===== src/rtl/pipe_skid_buffer.sv =====
// Two-entry valid/ready skid buffer between pipeline stages.
// Optional synchronous flush port: define PIPE_SKID_FLUSH_EN.
module pipe_skid_buffer #(
  parameter int WORD_SIZE = 32
) (
  input  logic                 clk,
  input  logic                 reset,
`ifdef PIPE_SKID_FLUSH_EN
  input  logic                 flush,
`endif
  input  logic                 in_valid,
  input  logic [WORD_SIZE-1:0] in_data,
  output logic                 in_ready,
  output logic                 out_valid,
  output logic [WORD_SIZE-1:0] out_data,
  input  logic                 out_ready,
  output logic [1:0]           count
);

  typedef enum logic [1:0] {
    EMPTY = 2'd0,
    BUSY  = 2'd1,
    FULL  = 2'd2
  } state_t;

  state_t               r_state;
  state_t               w_next;
  logic [WORD_SIZE-1:0] r_main;
  logic [WORD_SIZE-1:0] r_skid;
  logic                 w_in_fire;
  logic                 w_out_fire;
  logic                 w_ld_main_in;
  logic                 w_ld_main_skid;
  logic                 w_ld_skid;
  logic                 w_flush;

`ifdef PIPE_SKID_FLUSH_EN
  assign w_flush = flush;
`else
  assign w_flush = 1'b0;
`endif

  assign w_in_fire  = in_valid & in_ready;
  assign w_out_fire = out_valid & out_ready;

  // State register; count is the state encoding itself.
  always_ff @(posedge clk or negedge reset) begin
    if (!reset) begin
      r_state <= EMPTY;
    end else begin
      r_state <= w_next;
    end
  end

  // Next state and data-register load strobes.
  always_comb begin
    w_next         = r_state;
    w_ld_main_in   = 1'b0;
    w_ld_main_skid = 1'b0;
    w_ld_skid      = 1'b0;
    unique case (r_state)
      EMPTY: begin
        if (w_in_fire) begin
          w_ld_main_in = 1'b1;
          w_next       = BUSY;
        end
      end
      BUSY: begin
        if (w_in_fire && w_out_fire) begin
          w_ld_main_in = 1'b1;
        end else if (w_in_fire) begin
          w_ld_skid = 1'b1;
          w_next    = FULL;
        end else if (w_out_fire) begin
          w_next = EMPTY;
        end
      end
      FULL: begin
        if (w_out_fire) begin
          w_ld_main_skid = 1'b1;
          w_next         = BUSY;
        end
      end
      default: begin
        w_next = EMPTY;
      end
    endcase
    if (w_flush) begin
      w_next         = EMPTY;
      w_ld_main_in   = 1'b0;
      w_ld_main_skid = 1'b0;
      w_ld_skid      = 1'b0;
    end
  end

  // Head and skid storage; flush clears both like reset.
  always_ff @(posedge clk or negedge reset) begin
    if (!reset) begin
      r_main <= '0;
      r_skid <= '0;
    end else if (w_flush) begin
      r_main <= '0;
      r_skid <= '0;
    end else begin
      if (w_ld_main_in) begin
        r_main <= in_data;
      end else if (w_ld_main_skid) begin
        r_main <= r_skid;
      end
      if (w_ld_skid) begin
        r_skid <= in_data;
      end
    end
  end

  // Outputs from registered state only; in_ready masked by reset.
  always_comb begin
    in_ready  = reset & (r_state != FULL);
    out_valid = (r_state != EMPTY);
    out_data  = r_main;
    count     = r_state;
  end

endmodule


===== config.mk =====
export PLATFORM = ihp-sg13g2
export DESIGN_NAME = pipe_skid_buffer
export DESIGN_NICKNAME = d
export VERILOG_FILES = /design/src/rtl/pipe_skid_buffer.sv
export SDC_FILE = /design/constraint.sdc
export NUM_CORES = 1
export LEC_CHECK = 0
export BUFFER_PORTS_ARGS = -buffer_cell sg13g2_buf_2
export CAP_MARGIN = 10
export CORE_UTILIZATION = 45
export DETAILED_ROUTE_END_ITERATION = 6
export PLACE_DENSITY = 0.79
export SYNTH_ARGS = -nofsm -noshare
export SYNTH_HDL_FRONTEND = slang
export SYNTH_SLANG_ARGS = --single-unit

===== constraint.sdc =====
create_clock -name clk -period 2.76 [get_ports clk]
set_clock_uncertainty 0.2 [all_clocks]
set_input_delay 0.138 -clock clk [delete_from_list [all_inputs] [get_ports clk]]
set_output_delay 0.138 -clock clk [all_outputs]
set_load 0.005 [all_outputs]

==> results of run 1 <==
## routing by layer
metal / GRT usage / vias up
Metal3: 0.0992 / 16
Metal4: 0 / 0
Metal1: - / 1022
Metal2: 0.177 / 901
Metal5: 0 / -
## cell usage after synthesis
cell type,n
buf_1,3
or2_2,1
mux2_1,93
mux2_2,3
nor2_1,1
dfrbpq_1,66
and2_1,1
a21o_1,1
nand2_1,2
inv_1,1
nand3b_1,2
nand2b_1,1
nor2b_1,1
and3_1,1
nor3_2,1
buf_8,3
o21ai_1,1
or2_1,1
a21oi_1,1
nor2_2,1
buf_2,4
## power breakdown
group / internal [mW] / switching [mW] / total (mW)
combinational: 0.339 / 0.144 / 0.482
sequential: 1.70 / 0.107 / 1.81
clock: 0.451 / 0.275 / 0.726
## flip-flops by register name, indices dropped and copies added (netlist names)
register	flops
out_data	32
r_skid	32
count	2
## layout make-up
type	count	area (sq um)	share of cell area
Clock buffer	17	392	0.0558
Clock inverter	14	76.2	0.0109
Inverter	1	5.44	0.000776
Multi-Input combinational cell	112	1910	0.272
Sequential cell	66	3230	0.461
Timing Repair Buffer	130	1400	0.199
## through the flow
step	util	std cells	worst slack, ns	power, mW	hold WS, ns
2_1_floorplan	-	189	1.47	2.06	0.0350
3_3_place_gp	0.522	273	1.09	2.25	0.108
3_5_place_dp	0.522	273	0.992	2.26	0.111
4_1_cts	0.614	340	0.972	3.04	0.120
5_1_grt	0.614	340	0.905	3.14	0.129
6_report	0.614	340	0.957	3.01	0.116
## worst max path at each step
stage / startpoint / endpoint / slack [ns]
after floorplan: count[1] / r_skid[10] / 1.47
after global placement: reset / r_skid[0] / 1.09
after detailed placement: reset / r_skid[0] / 0.99
after CTS: reset / r_skid[0] / 0.97
after global routing: reset / r_skid[0] / 0.90
final: reset / r_skid[0] / 0.96
## critical path, stage by stage
cell and delay [ns]:
dlygate4sd3_1 0.34, buf_2 0.12, nand3b_1 0.20, nor3_2 0.25
buf_1 0.25, buf_1 0.28, mux2_2 0.23
## kinds of logic (layout without fill, tap and decap cells)
kind of cell | after synthesis | in the layout | share of synthesized area
muxes | 96 | 96 | 0.331
DFF | 66 | 66 | 0.612
buffers and inverters | 11 | 162 | 0.0254
and+or+nand+nor | 13 | 13 | 0.0254
AOI/OAI and AO/OA | 3 | 3 | 0.00584
==> results.txt, run 1 <==
Hold Path Origin: r_skid[24]
Gpl congestion: 0.503
WHS Endpoint: r_skid[24]
R2R Path End: r_skid[0]
Clock Path Buffers: 2
# rows: 28
Hold Buf Count CTS: 36
Worst R2R Start: count[1]
Post-route cell area: 7020 sq um
P_leak: 338 nW
Routed WL: 9490 um
Fraction of layout cells with a size suffix above 1: 0.276
Worst-skew pair later-pin latency: 0.32 ns
Metal2 Wirelength: 5540 um
Synth cell types: 21
Failing checks: fanout limit
Worst vdd ir: 0.00536 V
WL Metal4: 57 um
RSZ-0062 raised after global routing: no
Core area: 11,400 sq um
N_diodes: 0
Router iterations before antenna repair: 4
First-pass GRT wire length: 14,900 um
HP Class: reg -> reg
Number of global-route vias before repair: 2,201
Outcome: finished with violations
GR Overflow Total: 0
# Taps: 0
Antenna Nets Post-Route: 0
Max Clk Rate: 555 MHz
Post-CTS Resized: 0
Biggest area consumer among synthesized cells: dfrbpq_1
Via count: 1,939
DR WL Metal3: 3900 um
Worst hold stages: 1
Die area: 20,500 sq um
Critical path data arrival time: 1.81 ns
Post-Synthesis Cell Area: 5280 sq um
Dpl hpwl: 6750 um
Yosys top cell area share: 0.612
I/O Pins: 72
DR WL/cell: 27.9 um
# DRC: 0
Max cap viols: 0
GRT Total Usage: 0.0669
Area Overhead vs Synth: 32.9%
#FFs+latches synth: 66
CTS tree: built
DRT iter0 DRCs: 77
PortBufs: 71
Antenna violations before repair: 0
Final net count: 364
Final Hold Viols: 0
Vias/cell: 5.70
Top Layer Used: Metal4
Crit path required time: 2.77 ns
Max-fanout violation count: 1
Starting density of the core: 0.462
Syn nets: 225
Yosys warnings: 1
Syn_area_per_cell: 27.9 sq um
Commonest non-fill, non-tap cell in the layout: mux2_1
Final setup fails: 0
CP endpoint kind: flip-flop
Sum of negative setup slack: 0 ns
Worst Path Max Fanout: 8
Die height: 143 um
Syn Inst Count: 189
Final-layout fill cell count: 531
Seq/Total Area, Yosys: 0.612
Die W: 143 um
Largest net degree at the start of global routing: 17
Final period util: 0.653
Worst reg2reg path depth: 5
Placed instance area: 5960 sq um
P per Cell Area: 429 nW/um^2
CTS Sinks: 66
Slack of the worst reg-to-reg path: 0.99 ns
Worst Tran Pin Value: 0.403 ns
Clk root buf: buf_4
CTS buffer count: 17
Crit Path Class: in -> reg
Final worst path period need: 1.80 ns
Synth top area cells: dfrbpq_1 (61%), mux2_1 (32%), buf_8 (1.3%)
Postcts setup bufs: 0
H-Tree Depth: 4
Worst setup SP type: input pin
Commonest cells after routing, fill and taps aside: mux2_1 (93), buf_2 (71), dfrbpq_1 (66)
Max Slew Vio Count: 0
Reg clk slew, reported paths: 0.03 ns
Max-slew headroom: 0.839
No activity file was read; power rests on OpenSTA's default activity.
==> run 2: changes to the inputs <==
PLACE_DENSITY = 0.82   (was 0.79)
clock period = 1.6 ns   (was 2.76 ns; I/O delays follow)
==> run 2 against run 1 <==
Critical endpoint is now out_data[18]. Flip-flop and latch count stayed put. Cell count up 1.2%. Worst hold slack got worse by 0.00065 ns. The flow still finishes with violations (fanout limit). Non-clock buffer count grew 4. Count of clock-buffer cells in the layout unchanged. Design area increased by 1.3%. Critical path depth shrank 3. First-iteration DRC count is the same.
==> results.txt, run 2 (synthesis results as in run 1) <==
CTS buffer count: 17
Worst R2R Start: count[1]
Buf/Inv on CP: 1
Comb power frac: 0.160
Gpl congestion: 0.486
CP endpoint kind: flip-flop
Worst setup SP type: flip-flop
# Taps: 0
Power Internal: 4.29 mW
GR Overflow Total: 0
Sw Share: 0.174
Max cap viols: 0
Clock power share: 0.241
Area Overhead vs Synth: 34.6%
Crit path required time: 1.61 ns
Power share of the sequential group: 0.598
Cells along the critical path: nand3b_1 -> nor2_2 -> dlygate4sd3_1 -> mux2_1
Slowest cell on crit path: dlygate4sd3_1
H-Tree Depth: 4
Clk root buf: buf_4
Starting density of the core: 0.462
Outcome: finished with violations
Final Hold Viols: 0
Antenna Nets Post-Route: 0
Final period util: 0.910
Router iterations before antenna repair: 4
Dpl hpwl: 6870 um
Largest net degree at the start of global routing: 17
HP Class: in -> reg
Worst Tran Pin Value: 0.262 ns
Final net count: 368
Place WS: 0.193 ns
DR WL/cell: 27.7 um
Pwr Total: 5.20 mW
# rows: 28
DRT iter0 DRCs: 77
Final worst path period need: 1.46 ns
Worst reg2reg path depth: 4
Non-filler instance count after layout: 344
Post-route cell area: 7110 sq um
Worst Path Max Fanout: 7
Max incr delay on CP: 0.43 ns
Worst vdd ir: 0.00730 V
Antenna violations before repair: 0
I/O Pins: 72
Max Slew Vio Count: 0
Worst hold stages: 3
Crit Path Class: reg -> reg
Die W: 143 um
Dpl cells: 277
Family with the most delay on the worst path: buffers and inverters
Reg clk slew, reported paths: 0.03 ns
Number of global-route vias before repair: 2,160
R2R Path End: out_data[18]
First-pass GRT wire length: 14,800 um
Placed instance area: 6050 sq um
Hold Path Origin: in_data[29]
Fin util: 0.622
CTS tree: built
N_diodes: 0
Hold slack: 0.116 ns
P_leak: 333 nW
Via count: 1,911
P per Cell Area: 731 nW/um^2
# DRC: 0
Worst Slack Setup Final: 0.144 ns
Fraction of layout cells with a size suffix above 1: 0.299
Core area: 11,400 sq um
WHS Endpoint: r_skid[29]
PortBufs: 71
Die area: 20,500 sq um
Max-fanout violation count: 1
Slack of the worst reg-to-reg path: 0.14 ns
GRT Total Usage: 0.0657
Final setup fails: 0
Clock Path Buffers: 2
Sum of negative setup slack: 0 ns
Post-CTS Resized: 0
Worst-skew pair later-pin latency: 0.32 ns
Max Clk Rate: 687 MHz
Commonest cells after routing, fill and taps aside: mux2_1 (93), buf_2 (75), dfrbpq_1 (66)
RSZ-0062 raised after global routing: no
Net Sw Power: 903 uW
Routed WL: 9530 um
Max-slew headroom: 0.895
Die height: 143 um
Final-layout fill cell count: 546
CTS Sinks: 66
Commonest non-fill, non-tap cell in the layout: mux2_1
Critical path data arrival time: 1.46 ns
Vias/cell: 5.56
Failing checks: fanout limit
-- run 2: changes by cell type in the layout (fill, tap and decap cells not counted) --
cell and delta:
buf_1 -5, buf_2 +4, buf_4 +3, buf_8 +2
-- run 2: repair_timing --
action / CTS / global route
endpoints found under the hold margin: 80 / 0
hold buffers: 36 / 0
setup buffers: 0 / 0
-- run 2: layout make-up --
| type | count | area, sq um | area share |
|---|---|---|---|
| clock buffers | 17 | 392 | 0.0551 |
| flip-flops and latches | 66 | 3230 | 0.455 |
| multi-input cells | 112 | 1910 | 0.269 |
| inverters | 1 | 5.44 | 0.000766 |
| repair buffers | 134 | 1490 | 0.210 |
| clock inverters | 14 | 76.2 | 0.0107 |
-- run 2: per-layer routing --
metal | vias to the layer above | global-route usage | wire [um]
Metal4 | 0 | 0 | 80
Metal3 | 19 | 0.0961 | 3900
Metal2 | 860 | 0.176 | 5550
Metal5 | - | 0 | 0
Metal1 | 1032 | - | -
-- run 2: worst reg2reg max path: stages, from the launching register on --
cell and delay (ns):
dfrbpq_1 0.22, nand3b_1 0.20, nor2_2 0.11, dlygate4sd3_1 0.43
mux2_1 0.17
-- run 2: how the worst max path moves through the flow --
stage,from,endpoint,slack [ns],depth (start not counted)
global route,count[1],out_data[18],0.10,4
CTS,count[1],out_data[18],0.14,4
global placement,count[1],r_skid[25],0.27,5
finish,count[1],out_data[18],0.14,4
floorplan,count[1],r_skid[10],0.31,4
detailed placement,count[1],r_skid[26],0.19,5
-- run 2: power by group through the flow --
stage / sequential [mW] / clock [mW] / combinational, mW
2_1_floorplan: 3.08 / 0 / 0.472
3_3_place_gp: 3.12 / 0 / 0.767
3_5_place_dp: 3.13 / 0 / 0.784
4_1_cts: 3.12 / 1.28 / 0.847
5_1_grt: 3.16 / 1.36 / 0.910
6_report: 3.11 / 1.25 / 0.833
==> run 3: changes to the inputs <==
PLACE_DENSITY = 0.77   (was 0.82)
==> run 3 against run 2 <==
Flip-flop and latch count is the same. Count of clock-buffer cells in the layout unchanged. Die area unchanged. The run still ends with fanout limit unresolved. Critical path type unchanged. Routed wire length rose by 1.0%. Sequential share of layout area down 0.67 points. Register-to-register slack lost 0.09 ns. Non-clock buffer count is 5 higher. Cell count grew 1.5%. Via count decreased by 0.52%. Combinational power is 6.4% higher. Highest routed layer unchanged. Global-route usage grew 0.13 points.
==> results.txt, run 3 (synthesis results as in run 1) <==
GR Overflow Total: 0
Worst-skew pair later-pin latency: 0.33 ns
Worst setup SP type: flip-flop
WL Metal4: 70 um
Worst vdd ir: 0.00553 V
Clock Path Buffers: 2
Max-slew headroom: 0.871
Router iterations before antenna repair: 4
Final-layout fill cell count: 552
Gpl congestion: 0.497
Crit path required time: 1.61 ns
Area Overhead vs Synth: 36.7%
# DRC: 0
P_leak: 326 nW
Final period util: 0.964
Max-fanout violation count: 1
Reg clk slew, reported paths: 0.03 ns
P per Cell Area: 729 nW/um^2
GRT Total Usage: 0.0670
Antenna violations before repair: 0
Clk root buf: buf_4
Outcome: finished with violations
Crit Path Class: reg -> reg
Die height: 143 um
CTS tree: built
Vias/cell: 5.45
Hold slack: 0.112 ns
# rows: 28
DRT iter0 DRCs: 85
Fraction of layout cells with a size suffix above 1: 0.298
Die W: 143 um
First-pass GRT wire length: 14,900 um
Final setup fails: 0
Worst Path Max Fanout: 7
Core area: 11,400 sq um
Antenna Nets Post-Route: 0
Post-route cell area: 7220 sq um
Dpl cells: 276
Die area: 20,500 sq um
Metal2 Wirelength: 5620 um
Commonest cells after routing, fill and taps aside: mux2_1 (93), buf_2 (75), dfrbpq_1 (66)
Worst Tran Pin Value: 0.324 ns
Max Clk Rate: 648 MHz
Sum of negative setup slack: 0 ns
Max cap viols: 0
Number of global-route vias before repair: 2,196
Final net count: 373
PortBufs: 71
Non-filler instance count after layout: 349
Critical path data arrival time: 1.56 ns
Max Slew Vio Count: 0
Largest net degree at the start of global routing: 17
# Taps: 0
Starting density of the core: 0.462
CTS Sinks: 66
CTS buffer count: 17
N_diodes: 0
HP Class: in -> reg
Final Hold Viols: 0
Final worst path period need: 1.54 ns
H-Tree Depth: 4
Commonest non-fill, non-tap cell in the layout: mux2_1
Routed WL: 9630 um
Failing checks: fanout limit
Via count: 1,901
Placed instance area: 6070 sq um
DR WL/cell: 27.6 um
DR WL Metal3: 3940 um
I/O Pins: 72
Dpl hpwl: 6870 um
CP endpoint kind: flip-flop
[run 3: timing repair]
item,in CTS,in global routing
endpoints found under the hold margin,73,0
setup endpoints to repair,0,4
resized for setup,0,1
setup buffers,0,2
hold buffers,40,0
[run 3: power breakdown]
| part | internal [mW] | total, mW | switching, mW |
|---|---|---|---|
| Combinational | 0.633 | 0.886 | 0.252 |
| Sequential | 2.93 | 3.12 | 0.186 |
| Clock | 0.778 | 1.26 | 0.481 |
[run 3: through the flow]
step | power (mW) | util | setup slack, ns
floorplan | 3.55 | - | 0.315
global placement | 3.89 | 0.531 | 0.208
detailed placement | 3.93 | 0.531 | 0.150
CTS | 5.30 | 0.630 | 0.0419
global route | 5.48 | 0.631 | -0.00246
finish | 5.26 | 0.631 | 0.0570
[run 3: area by class of cell]
cell class                 count  area [sq um]  area share
clock buffer                  17           392      0.0543
clock inverter                14          76.2      0.0106
inverter                       1          5.44    0.000754
multi-input combinational    112          1910       0.265
sequential                    66          3230       0.448
timing repair buffer         139          1600       0.221
[run 3: path summary, 6_finish.rpt]
check | from | end | slack [ns] | cells past startpoint
min in group asynchronous | reset | count[0] | 0.12 | 2
max in group asynchronous | reset | r_skid[15] | 0.32 | 5
worst max register to register | count[1] | r_skid[11] | 0.06 | 5
worst max-delay path | count[1] | r_skid[11] | 0.06 | 5
worst min register to register | r_skid[9] | r_skid[9] | 0.12 | 1
worst min-delay path | in_data[6] | out_data[6] | 0.11 | 3
[run 3: routing by layer]
| layer | track usage | part of all wire |
|---|---|---|
| Metal5 | 0 | 0 |
| Metal4 | 0.00136 | 0.0073 |
| Metal3 | 0.102 | 0.41 |
| Metal2 | 0.173 | 0.58 |
[run 3: worst max-delay path: stages (launching register included)]
cell and delay (ns):
dfrbpq_1 0.23, nand3b_1 0.18, nor3_2 0.11, buf_2 0.16, mux2_1 0.18, dlygate4sd3_1 0.37
